This run uses the ASAP7 PDK with modified .lib files. The gates' delay, capacitance and power values were changed, so the results differ from those of the original ASAP7. The other PDK files (.lef, .gds, wire RC) are unchanged.

--- config.mk ---
export PLATFORM = asap7
export DESIGN_NAME = ung64_step
export DESIGN_NICKNAME = d
export VERILOG_FILES = /design/src/rtl/ung_pkg.sv /design/src/rtl/ung64_step.sv
export SDC_FILE = /design/constraint.sdc
export NUM_CORES = 1
export LEC_CHECK = 0
export BC_NLDM_LIB_FILES = /design/modified/asap7sc7p5t_AO_RVT_FF_nldm_211120.lib /design/modified/asap7sc7p5t_INVBUF_RVT_FF_nldm_220122.lib /design/modified/asap7sc7p5t_OA_RVT_FF_nldm_211120.lib /design/modified/asap7sc7p5t_SIMPLE_RVT_FF_nldm_211120.lib /design/modified/asap7sc7p5t_SEQ_RVT_FF_nldm_220123.lib
export BUFFER_PORTS_ARGS = -buffer_cell BUFx2_ASAP7_75t_R
export CAP_MARGIN = 20
export CELL_PAD_IN_SITES_DETAIL_PLACEMENT = 1
export CELL_PAD_IN_SITES_GLOBAL_PLACEMENT = 1
export CORE_MARGIN = 0.5
export CORE_UTILIZATION = 17
export CORNER = BC
export DETAILED_ROUTE_END_ITERATION = 10
export PLACE_DENSITY = 0.95
export SLEW_MARGIN = 20
export SYNTH_ARGS = -nofsm -noshare
export SYNTH_HDL_FRONTEND = slang
export SYNTH_SLANG_ARGS = --single-unit
export TNS_END_PERCENT = 1
--- constraint.sdc ---
# times in ps, capacitances in fF
create_clock -name vclk -period 240
set_clock_uncertainty 20 [all_clocks]
set_input_delay 36 -clock vclk [all_inputs]
set_output_delay 36 -clock vclk [all_outputs]
set_load 0.5 [all_outputs]
--- src/rtl/ung_pkg.sv ---
// ung_pkg: constants, skip-11 tap rows and checker state shared by the URN generator and checker.
package ung_pkg;
    localparam int URN_WIDTH  = 64;
    localparam int SKIP_CYCLE = 11;
    // Row i selects the bits of v that XOR into new bit i after 11 shifts of x^64+x^63+x^61+x^60+1.
    localparam logic [URN_WIDTH-1:0] TAP_ROWS [SKIP_CYCLE] = '{
        64'h0036_0000_0000_0000,
        64'h006C_0000_0000_0000,
        64'h00D8_0000_0000_0000,
        64'h01B0_0000_0000_0000,
        64'h0360_0000_0000_0000,
        64'h06C0_0000_0000_0000,
        64'h0D80_0000_0000_0000,
        64'h1B00_0000_0000_0000,
        64'h3600_0000_0000_0000,
        64'h6C00_0000_0000_0000,
        64'hD800_0000_0000_0000
    };
    typedef enum logic [1:0] {HUNT, SYNC, LOCKED} chk_state_e;
endpackage

--- src/rtl/ung64_step.sv ---
// ung64_step: combinational skip-11 next-vector function of the 64-bit URN generator.
module ung64_step
    import ung_pkg::*;
(
    input  logic [URN_WIDTH-1:0] v_i,
    output logic [URN_WIDTH-1:0] v_o
);
    always_comb begin
        v_o = {v_i[URN_WIDTH-SKIP_CYCLE-1:0], {SKIP_CYCLE{1'b0}}};
        for (int i = 0; i < SKIP_CYCLE; i++) v_o[i] = ^(v_i & TAP_ROWS[i]);
    end
endmodule

--- asap7_excerpts/config.mk ---
# Some lines of asap7/config.mk
# The design's config.mk overrides what is set with ?=.
export DONT_USE_CELLS          = *x1p*_ASAP7* *xp*_ASAP7*
export DONT_USE_CELLS          += SDF* ICG*
export MIN_ROUTING_LAYER       ?= M2
export MIN_CLK_ROUTING_LAYER   ?= M4
export MAX_ROUTING_LAYER       ?= M7
--- asap7_excerpts/tech.lef ---
# Some lines of asap7/lef/asap7_tech_1x_201209.lef
LAYER M1
  TYPE ROUTING ;
  DIRECTION VERTICAL ;
  PITCH 0.036 ;
  WIDTH 0.018 ;
END M1
LAYER M2
  TYPE ROUTING ;
  DIRECTION HORIZONTAL ;
  WIDTH 0.018 ;
  PITCH 0.045 0.036 ;
END M2
LAYER M3
  TYPE ROUTING ;
  DIRECTION VERTICAL ;
  PITCH 0.036 ;
  WIDTH 0.018 ;
END M3
LAYER M4
  TYPE ROUTING ;
  DIRECTION HORIZONTAL ;
  PITCH 0.048 ;
  WIDTH 0.024 ;
END M4
LAYER M5
  TYPE ROUTING ;
  DIRECTION VERTICAL ;
  PITCH 0.048 ;
  WIDTH 0.024 ;
END M5
LAYER M6
  TYPE ROUTING ;
  DIRECTION HORIZONTAL ;
  PITCH 0.064 ;
  WIDTH 0.032 ;
END M6
LAYER M7
  TYPE ROUTING ;
  DIRECTION VERTICAL ;
  PITCH 0.064 ;
  WIDTH 0.032 ;
  TYPE ROUTING ;
  DIRECTION VERTICAL ;
END M7
# Some lines of asap7/lef/asap7sc7p5t_28_R_1x_220121a.lef
SITE asap7sc7p5t
  CLASS CORE ;
  SIZE 0.054 BY 0.270 ;
END asap7sc7p5t
--- asap7_excerpts/setRC.tcl ---
# Some lines of asap7/setRC.tcl
# kohm/um and fF/um, for estimates until the routed wires are extracted.
set_layer_rc -layer M2 -resistance 4.62311E-02 -capacitance 1.84542E-01
set_layer_rc -layer M3 -resistance 3.63251E-02 -capacitance 1.53955E-01
set_layer_rc -layer M4 -resistance 2.03083E-02 -capacitance 1.89434E-01
set_layer_rc -layer M5 -resistance 1.93005E-02 -capacitance 1.71593E-01
set_layer_rc -layer M6 -resistance 1.18619E-02 -capacitance 1.76146E-01
set_layer_rc -layer M7 -resistance 1.25311E-02 -capacitance 1.47030E-01
set_wire_rc -signal -resistance 3.23151E-02 -capacitance 1.73323E-01
set_wire_rc -clock -resistance 5.13971E-02 -capacitance 1.44549E-01
--- asap7_excerpts/modified/cells.lib ---
/* Modified .lib (not the original ASAP7 values) */
/* An excerpt, not the whole library; the values are the modified ones that the flow read. Cells:
   for some kinds of gate, the type with the most total area after synthesis of the first run. It
   also covers part of the worst setup path after synthesis of the first run. Delay tables are given
   for some arcs of that path, cut to the rows and columns near its slews and loads. Of an arc's
   conditions, only those that set its delay on the path are kept. Further tables are examples, with
   their first few index points only. Units and nominal conditions, the same in each file, are given
   once. Other cells, attributes and tables are omitted. */
/* /design/modified/asap7sc7p5t_INVBUF_RVT_FF_nldm_220122.lib (modified) */
library (asap7sc7p5t_INVBUF_RVT_FF_nldm_211120) {
  delay_model : table_lookup;
  capacitive_load_unit (1,ff);
  leakage_power_unit : "1pW";
  time_unit : "1ps";
  voltage_unit : "1V";
  nom_voltage : 0.77;
  lu_table_template (delay_template_7x7_x1) {
    variable_1 : input_net_transition;
    variable_2 : total_output_net_capacitance;
  }
  power_lut_template (power_template_7x7_x1) {
    variable_1 : input_transition_time;
    variable_2 : total_output_net_capacitance;
  }
  cell (BUFx2_ASAP7_75t_R) {
    area : 0.0729;
    leakage_power () {
      value : 136.556;
    }
    pin (Y) {
      direction : output;
      function : "A";
      timing () {
        related_pin : "A";
        timing_sense : positive_unate;
        timing_type : combinational;
        cell_rise (delay_template_7x7_x1) {
          index_1 ("5, 10, 20");
          index_2 ("1.44, 2.88");
          values ( \
            "18.6078, 21.9614", \
            "20.8438, 24.1888", \
            "24.8062, 28.1303" \
          );
        }
      }
      internal_power () {
        related_pin : "A";
        rise_power (power_template_7x7_x1) {
          index_1 ("5, 10, 20");
          index_2 ("1.44, 2.88");
          values ( \
            "0.236572, 0.247368", \
            "0.229491, 0.238892", \
            "0.223479, 0.230047" \
          );
        }
      }
    }
    pin (A) {
      direction : input;
      capacitance : 0.605894;
    }
  }
}
/* /design/modified/asap7sc7p5t_SIMPLE_RVT_FF_nldm_211120.lib (modified) */
library (asap7sc7p5t_SIMPLE_RVT_FF_nldm_250407) {
  lu_table_template (delay_template_7x7) {
    variable_1 : input_net_transition;
    variable_2 : total_output_net_capacitance;
  }
  power_lut_template (power_template_7x7) {
    variable_1 : input_transition_time;
    variable_2 : total_output_net_capacitance;
  }
  cell (XNOR2x1_ASAP7_75t_R) {
    area : 0.17496;
    cell_leakage_power : 110.6;
    leakage_power () {
      value : 110.6;
    }
    pin (Y) {
      direction : output;
      function : "(A * B) + (!A * !B)";
      timing () {
        related_pin : "B";
        timing_sense : positive_unate;
        timing_type : combinational;
        when : "A";
        cell_fall (delay_template_7x7) {
          index_1 ("5, 10, 20");
          index_2 ("0.72, 1.44");
          values ( \
            "19.1976, 21.8115", \
            "21.7154, 24.3159", \
            "26.1658, 28.7658" \
          );
        }
      }
      internal_power () {
        related_pin : "B";
        rise_power (power_template_7x7) {
          index_1 ("5, 10, 20");
          index_2 ("0.72, 1.44");
          values ( \
            "1.14087, 1.14572", \
            "1.1267, 1.13346", \
            "1.12278, 1.12643" \
          );
        }
      }
    }
    pin (A) {
      direction : input;
      capacitance : 1.46266;
    }
    pin (B) {
      direction : input;
      capacitance : 1.47834;
    }
  }
  cell (XNOR2x2_ASAP7_75t_R) {
    area : 0.16038;
    pin (Y) {
      direction : output;
      function : "(A * B) + (!A * !B)";
      timing () {
        related_pin : "B";
        timing_sense : negative_unate;
        timing_type : combinational;
        when : "!A";
        cell_fall (delay_template_7x7) {
          index_1 ("5, 10, 20");
          index_2 ("1.44, 2.88, 5.76");
          values ( \
            "36.84, 40.7321, 47.1086", \
            "38.6402, 42.5245, 48.9001", \
            "41.5056, 45.3919, 51.7819" \
          );
        }
      }
    }
    pin (A) {
      direction : input;
      capacitance : 0.941549;
    }
    pin (B) {
      direction : input;
      capacitance : 0.882476;
    }
  }
}
Results with the modified .lib:
# Yosys cells after proc, flatten, opt, wreduce, memory -nomap -nowiden
# Index checks and enable logic that the tools add are counted.
dict set report word_totals {
  in_bits 64
  regBits 0
  elab_cells 11
  output_inout_bits 64
}
dict set report classes {
  n_reduce_logical 11
}
# cell n
set op_table {}
lappend op_table {{$reduce_xor 64->1} 11}

# Longest topological paths before layout
# Gate-level depths: netlist of the first run.
dict set report logic_depth {
  word_depth 1
  depth_mapped 2
  depth_no_buf 2
}

# Worst setup path after synthesis of the first run
# No wires, ideal clock.
dict set report synth_timing {
  path_kind {input-to-output}
  startpoint {input port v_i[52]}
  endpoint {output port v_o[0]}
  path_slack_ps 90.6
  t_arrival_ps 93.4
  n_path_buf 0
  t_required_ps 184.0
  path_stages 2
  cell_sequence {XNOR2x2 XNOR2x1}
}
dict set report synth_between {
  elab_chain_cells 1
}
# item line_no
set synth_lines {}
lappend synth_lines {{start: declaration} ung64_step.sv:5} ;# input logic [URN_WIDTH-1:0] v_i,
lappend synth_lines {{$reduce_xor 64->1} ung64_step.sv:10} ;# for (int i = 0; i < SKIP_CYCLE; i++) v_o[i] = ^(v_i & TAP_ROWS[i]);
lappend synth_lines {{end: declaration} ung64_step.sv:6} ;# output logic [URN_WIDTH-1:0] v_o
# Every way passes these cells.

# Worst setup path in the final report of the first run
dict set report layout_timing {
  startpoint {input port v_i[56]}
  endpoint {output port v_o[3]}
}
# Same word-level chain as after synthesis.

# The excerpt's cells in the synthesized netlist of the first run
# cell n area_um2
set synth_cell_usage {}
lappend synth_cell_usage {BUFx2 53 3.864}
lappend synth_cell_usage {XNOR2x1 12 2.100}
lappend synth_cell_usage {XNOR2x2 7 1.123}
lappend synth_cell_usage {{other types (2)} 7 1.210}
lappend synth_cell_usage {{all cells} 79 8.296}

# Slew, load and delay along the worst setup path after synthesis of the first run
# No wires, ideal clock.
dict set report synth_launch {
  path_kind {input-to-output}
  port_arrival_ps 36.0
}
# cell pins edge_in_out input_slew_ps output_load_fF arc_delay_ps out_arrival_ps
set synth_arcs {}
lappend synth_arcs {XNOR2x2 {B to Y} {rise to fall} 0.0 1.48 35.1 71.1}
lappend synth_arcs {XNOR2x1 {B to Y} {fall to fall} 13.0 0.50 22.3 93.4}
dict set report synth_capture {
  t_arrival_ps 93.4
  t_required_ps 184.0
  path_slack_ps 90.6
}

Results with the modified .lib:
==> results of run 1 <==
[power groups by stage]
stage	Clock, mW	Sequential, mW	Combinational (mW)
6_report	0	0	0.0742
5_1_grt	0	0	0.0773
4_1_cts	0	0	0.0754
3_5_place_dp	0	0	0.0754
3_3_place_gp	0	0	0.0747
2_1_floorplan	0	0	0.0645
[cell families (layout without fill, tap and decap cells)]
family | Yosys count | in the layout | share of synthesized area [%]
xor+xnor | 26 | 26 | 53.43
buf+inv | 53 | 30 | 46.57
[worst max-delay path, stage by stage]
cell and delay [ps]:
BUFx2 22, XNOR2x1 34, XOR2x1 35, BUFx2 26
[final cells by class]
type,count,area share (%)
well taps,50,18.05
repair buffers,30,27.08
multi-input cells,26,54.87
[final timing paths]
kind | from | slack [ps] | to | depth (start not counted)
max | v_i[56] | 31 | v_o[3] | 4
min | v_i[16] | 52 | v_o[27] | 0
[layer usage]
metal,global-route usage [%],up-vias,part of all wire (%)
M5,2.003,26,19
M6,1.538,0,3.9
M2,3.586,148,23
M4,0.7634,75,11
M3,4.648,50,43
M7,0,-,0
M1,-,108,-
[metrics by stage]
step | power, mW | hold slack, ps | util (%) | setup slack (ps) | area (µm²)
after CTS | 0.07544 | 52.01 | 17.31 | 28.09 | 8.077
final | 0.07418 | 52.01 | 17.31 | 31.19 | 8.077
after floorplan | 0.06453 | 66.18 | - | 90.58 | 8.296
after detailed placement | 0.07540 | 52.01 | 17.31 | 28.23 | 8.077
after global routing | 0.07725 | 52.01 | 17.31 | 24.94 | 8.077
after global placement | 0.07471 | 52.01 | 17.31 | 27.27 | 8.077
[layout by cell type, fill, tap and decap left out, drive strengths merged]
cell type,Yosys,routed
XNOR2,19,19
BUF,53,30
XOR2,7,7
==> results_dict.tcl, run 1 <==
set metrics [dict create \
    grt_setup_unrepaired "false" \
    final_net_count 122 \
    post_route_cells_drive_above_1_share_pct 67.86 \
    rows 25 \
    vias_per_cell 3.840 \
    ys_seq_area_share_pct 0 \
    detailroute.wirelength.m4_um 14 \
    die_h_um 7.985 \
    layout.sequential_cells 0 \
    synth_top_cell_area_share_pct 46.57 \
    core_um2 46.66 \
    power.sequential.fraction_pct 0 \
    chipWidth_um 7.985 \
    areaGrowthSynthToFinish_pct -2.636 \
    ys_warn_count 1 \
    synthMostInstantiatedCell "BUFx2" \
    boundaryPins 128 \
    synth_nets 143 \
    grt_pass1_vias 449 \
    post-synth-top-area-cell "BUFx2" \
    final.fill_count 219 \
    total_negative_setup_slacks_ps 0 \
    endpoint_kind "primary output" \
    count_of_distinct_cell_types_in_the_synthesized_netlist 5 \
    multi_input_area_um2 4.432 \
    post-route-period-util_pct 87.00 \
    finalWeightedCongestion 0.4808 \
    netlist_top_cells_area "BUFx2 47%, XNOR2x1 25%, XNOR2x2 14%" \
    clock_buffers 0 \
    hold_viol 0 \
    pins_over_their_slew_limit 0 \
    track_usage_pct 2.408 \
    postCtsSetupRepairBufs 0 \
    worst_ir_drop_vdd_v 0.0005227 \
    critical_path.max_fanout 3 \
    vias 407 \
    number_of_search_and_repair_iterations_in_the_first_detailed_routing_pass 2 \
    post-route-drc-count 0 \
    detailroute.wirelength.m3_um 54 \
    wl_per_cell_um 1.198 \
    fmaxAchievable_ghz 4.789 \
    ctsResizeCount 0 \
    grt_pass1_wl_um 204 \
    initial_cell_density_of_the_core_pct 17.78 \
    regArea_um2 0 \
    synth.top_cells.by_count "53 x BUFx2, 12 x XNOR2x1, 7 x XNOR2x2" \
    insertedDiodeCount 0 \
    critical_path.startpoint_type "input port" \
    m2_length_um 29 \
    placed_cells_incl_taps 106 \
    detail-route-antenna-nets 0 \
    synthesis.area_um2 8.296 \
    detailedRoute.firstIterationViolations 1 \
    power.density_cell_area_nw_per_um2 9184 \
    result_of_the_run "completed" \
    worst_ep_required_time_ps 184 \
    port_buffers 30 \
    crit_type "input port to primary output" \
    cell_internal_pwr_uw 52.49 \
    setup-violations-final 0 \
    postSynthCellCount 79 \
    static-leakage-power_nw 5.011 \
    final-instance-count-excl-fill 106 \
    power.switching_fraction_pct 29.24 \
    cp_data_arrival_time_ps 153 \
    routed_wirelength_um 127 \
    power.switching_uw 21.69 \
    maxCapViolations 0 \
    hold_class "input port to primary output" \
    combPwrFrac_pct 100.0 \
    postCtsHoldBufs 0 \
    globalRouteOverflowTotal 0 \
    grt_max_degree 4 \
    timing_worst_slew_pin_value_ps 38.80 \
    worst_slew_margin_pct 87.88 \
    clock_power_share_pct 0 \
    fp.dieArea_um2 63.76 \
    period_needed_ps 208.8 \
    postSynthAreaPerCell_um2 0.1050 \
]
(Power assumes the default switching activity.)
==> run 2, diff against run 1 <==
BUFFER_PORTS_ARGS = unset   (was -buffer_cell BUFx2_ASAP7_75t_R)
CORE_UTILIZATION = 41   (was 17)
DONT_BUFFER_PORTS = 1   (was unset)
Results with the modified .lib:
==> run 2 against run 1 <==
  * Utilization is 11 points higher
  * Flip-flop and latch count stayed put
  * Die area is 53% lower
  * Clock-buffer cell count stayed put
  * Total power is 36% lower
  * Via count is 29% lower
  * Final cell count is 45% lower
  * Worst hold slack hardly changed
  * Combinational power is 36% lower
==> results_dict.tcl, run 2 (synthesis gave the netlist of run 1 again) <==
set metrics [dict create \
    pins_over_their_slew_limit 0 \
    die_h_um 5.498 \
    port_buffers 0 \
    core_um2 19.13 \
    period_needed_ps 151.8 \
    place_ws_ps 87.70 \
    vias 291 \
    detailedRoute.firstIterationViolations 5 \
    setup-violations-final 0 \
    detail-route-antenna-nets 0 \
    wl_per_cell_um 1.655 \
    boundaryPins 128 \
    globalRouteOverflowTotal 0 \
    endpoint_kind "primary output" \
    vias_per_cell 5.017 \
    maxCapViolations 0 \
    chipWidth_um 5.498 \
    crit_type "input port to primary output" \
    timing_worst_slew_pin_value_ps 36.24 \
    placed_cells_incl_taps 58 \
    ctsResizeCount 0 \
    postCtsSetupRepairBufs 0 \
    fmaxAchievable_ghz 6.588 \
    critical_path.startpoint_type "input port" \
    track_usage_pct 3.468 \
    result_of_the_run "completed" \
    post_route_cells_drive_above_1_share_pct 30.77 \
    post-route-drc-count 0 \
    power.density_cell_area_nw_per_um2 8842 \
    total_negative_setup_slacks_ps 0 \
    regArea_um2 0 \
    worst_slew_margin_pct 88.68 \
    post-route-period-util_pct 63.25 \
    layout.sequential_cells 0 \
    mostFrequentLayoutCell "XNOR2x1" \
    number_of_search_and_repair_iterations_in_the_first_detailed_routing_pass 2 \
    worst_ir_drop_vdd_v 0.001101 \
    rows 16 \
    post_route_hold_slack_ps 52.01 \
    timing.critical_path.max_delay_family "XOR/XNOR gates" \
    routed_wirelength_um 96 \
    layout.cells.most_common_list "12 x XNOR2x1, 7 x XNOR2x2, 6 x XOR2x1, 1 x XOR2x2" \
    holdCritStartpoint "v_i[15]" \
    fp.dieArea_um2 30.23 \
    initial_cell_density_of_the_core_pct 43.37 \
    areaGrowthSynthToFinish_pct -35.32 \
    worst_path_max_stage_delay_ps 36 \
    grt_max_degree 4 \
    grt_pass1_wl_um 135 \
    setup_ws_ps 88.21 \
    crit_chain "XNOR2x2 -> XNOR2x1" \
    final_net_count 92 \
    hold_viol 0 \
    insertedDiodeCount 0 \
    critical_path.n_buffers_inverters 0 \
    final-instance-count-excl-fill 58 \
    postCtsHoldBufs 0 \
    worst_ep_required_time_ps 184 \
    clock_buffers 0 \
    hold_class "input port to primary output" \
    grt_setup_unrepaired "false" \
    crit_path_top_delay_cell "XNOR2x2" \
    critical_path.max_fanout 3 \
    static-leakage-power_nw 2.962 \
    setup.worst_path.start "v_i[55]" \
    cp_data_arrival_time_ps 96 \
    grt_pass1_vias 328 \
    post-dp-hpwl_um 89.50 \
    finalWeightedCongestion 0.4821 \
]
## run 2: cell type report
class              instances  area, µm²
multi-input cells         26      4.432
well taps                 32     0.9331
fillers                   97      13.76
## run 2: layer usage
layer	vias to the layer above	routed length [µm]	track usage, %
M2	88	12	4.384
M6	0	3	2.163
M4	80	25	2.798
M7	-	0	0
M5	16	23	4.414
M1	53	-	-
M3	54	31	4.994
## run 2: metrics by stage
stage / utilization [%] / power (mW) / instance area, µm²
2_1_floorplan: - / 0.06453 / 8.296
3_3_place_gp: 28.05 / 0.04768 / 5.365
3_5_place_dp: 28.05 / 0.04811 / 5.365
4_1_cts: 28.05 / 0.04812 / 5.365
5_1_grt: 28.05 / 0.04922 / 5.365
6_report: 28.05 / 0.04744 / 5.365
## run 2: power breakdown
part	switching (mW)	total, mW	internal, mW
sequential	0	0	0
clock	0	0	0
combinational	0.0121	0.0474	0.0353
total	0.0121	0.0474	0.0353
## run 2: final timing paths
check	cells after the start	slack [ps]	to
worst max-delay path	2	88	v_o[5]
worst min-delay path	0	52	v_o[26]
==> run 3, diff against run 2 <==
CORE_UTILIZATION = 38   (was 41)
PLACE_DENSITY = 0.94   (was 0.95)
clock period = 145 ps   (was 240 ps; I/O delays follow)
Results with the modified .lib:
==> run 3 against run 2 <==
  * Total power up 66%
  * Design area rose by 1.1%
  * Clock-buffer cell count did not move
  * Die area grew 6.4%
==> results_dict.tcl, run 3 (synthesis gave the netlist of run 1 again) <==
set metrics [dict create \
    grt_max_degree 4 \
    number_of_search_and_repair_iterations_in_the_first_detailed_routing_pass 1 \
    finalWeightedCongestion 0.4791 \
    cp_data_arrival_time_ps 82 \
    detailedRoute.firstIterationViolations 0 \
    worst_slew_margin_pct 88.67 \
    final-instance-count-excl-fill 60 \
    grt_pass1_vias 335 \
    post-route-drc-count 0 \
    total_negative_setup_slacks_ps 0 \
    crit_type "input port to primary output" \
    final_net_count 92 \
    post-route-period-util_pct 85.39 \
    post_route_cells_drive_above_1_share_pct 30.77 \
    crit_chain "XOR2x1 -> XNOR2x1" \
    post-dp-hpwl_um 96 \
    timing.critical_path.max_delay_family "XOR/XNOR gates" \
    worst_path_max_stage_delay_ps 32 \
    grt_pass1_wl_um 137 \
    routed_wirelength_um 104 \
    rows 17 \
    hold_class "input port to primary output" \
    maxCapViolations 0 \
    insertedDiodeCount 0 \
    chipWidth_um 5.672 \
    fmaxAchievable_ghz 8.077 \
    clock_buffers 0 \
    static-leakage-power_nw 2.962 \
    areaGrowthSynthToFinish_pct -34.62 \
    detailroute.wirelength.m4_um 21 \
    postCtsSetupRepairBufs 0 \
    postCtsHoldBufs 0 \
    timing_worst_slew_pin_value_ps 36.24 \
    placed_cell_area_um2 5.424 \
    crit_path_top_delay_cell "XNOR2x1" \
    setup-violations-final 0 \
    endpoint_kind "primary output" \
    detail-route-antenna-nets 0 \
    critical_path.startpoint_type "input port" \
    mostFrequentLayoutCell "XNOR2x1" \
    placed_cells_incl_taps 60 \
    wl_per_cell_um 1.733 \
    layout.sequential_cells 0 \
    pins_over_their_slew_limit 0 \
    vias_per_cell 5.083 \
    ctsResizeCount 0 \
    grt_setup_unrepaired "false" \
    track_usage_pct 3.464 \
    die_h_um 5.672 \
    worst_ep_required_time_ps 103 \
    m2_length_um 15 \
    result_of_the_run "completed" \
    power.density_cell_area_nw_per_um2 14520 \
    critical_path.n_buffers_inverters 0 \
    core_um2 21.07 \
    period_needed_ps 123.8 \
    port_buffers 0 \
    initial_cell_density_of_the_core_pct 39.38 \
    layout.cells.most_common_list "12 x XNOR2x1, 7 x XNOR2x2, 6 x XOR2x1, 1 x XOR2x2" \
    detailroute.wirelength.m3_um 34 \
    critical_path.max_fanout 2 \
    worst_ir_drop_vdd_v 0.002047 \
    globalRouteOverflowTotal 0 \
    hold_viol 0 \
    boundaryPins 128 \
    design_area_um2 5.424 \
    fp.dieArea_um2 32.17 \
    regArea_um2 0 \
    vias 305 \
]
[run 3: cell counts in the layout (fill, tap and decap cells not counted)]
No cell type changed its count.
[run 3: layout make-up]
cell class | instances | area [µm²]
Fill cell | 100 | 15.64
Multi-Input combinational cell | 26 | 4.432
Tap cell | 34 | 0.9914
[run 3: through the flow]
stage / total power, mW / setup slack, ps / hold slack (ps) / util [%]
6_report: 0.07874 / 21.19 / 23.51 / 25.74
5_1_grt: 0.08134 / 19.73 / 23.51 / 25.74
4_1_cts: 0.07969 / 21.00 / 23.51 / 25.74
3_5_place_dp: 0.07965 / 21.00 / 23.51 / 25.74
3_3_place_gp: 0.07898 / 20.59 / 23.51 / 25.74
2_1_floorplan: 0.1068 / 24.08 / 37.68 / -
[run 3: final timing paths]
kind     from  slack, ps      end  cells past startpoint
max   v_i[53]         21   v_o[0]                      2
min   v_i[18]         24  v_o[29]                      0
[run 3: report_power, final]
group	total (mW)	leakage, nW	internal [mW]	switching (mW)
clock network	0	0	0	0
logic	0.0787	2.96	0.0584	0.0203
registers	0	0	0	0
[run 3: layer usage]
metal	share of wire (%)	vias up	GRT usage [%]
M5	27	26	3.269
M6	5.8	0	3.009
M3	33	36	5.915
M7	0	-	0
M2	14	95	3.974
M1	-	52	-
M4	20	96	2.594
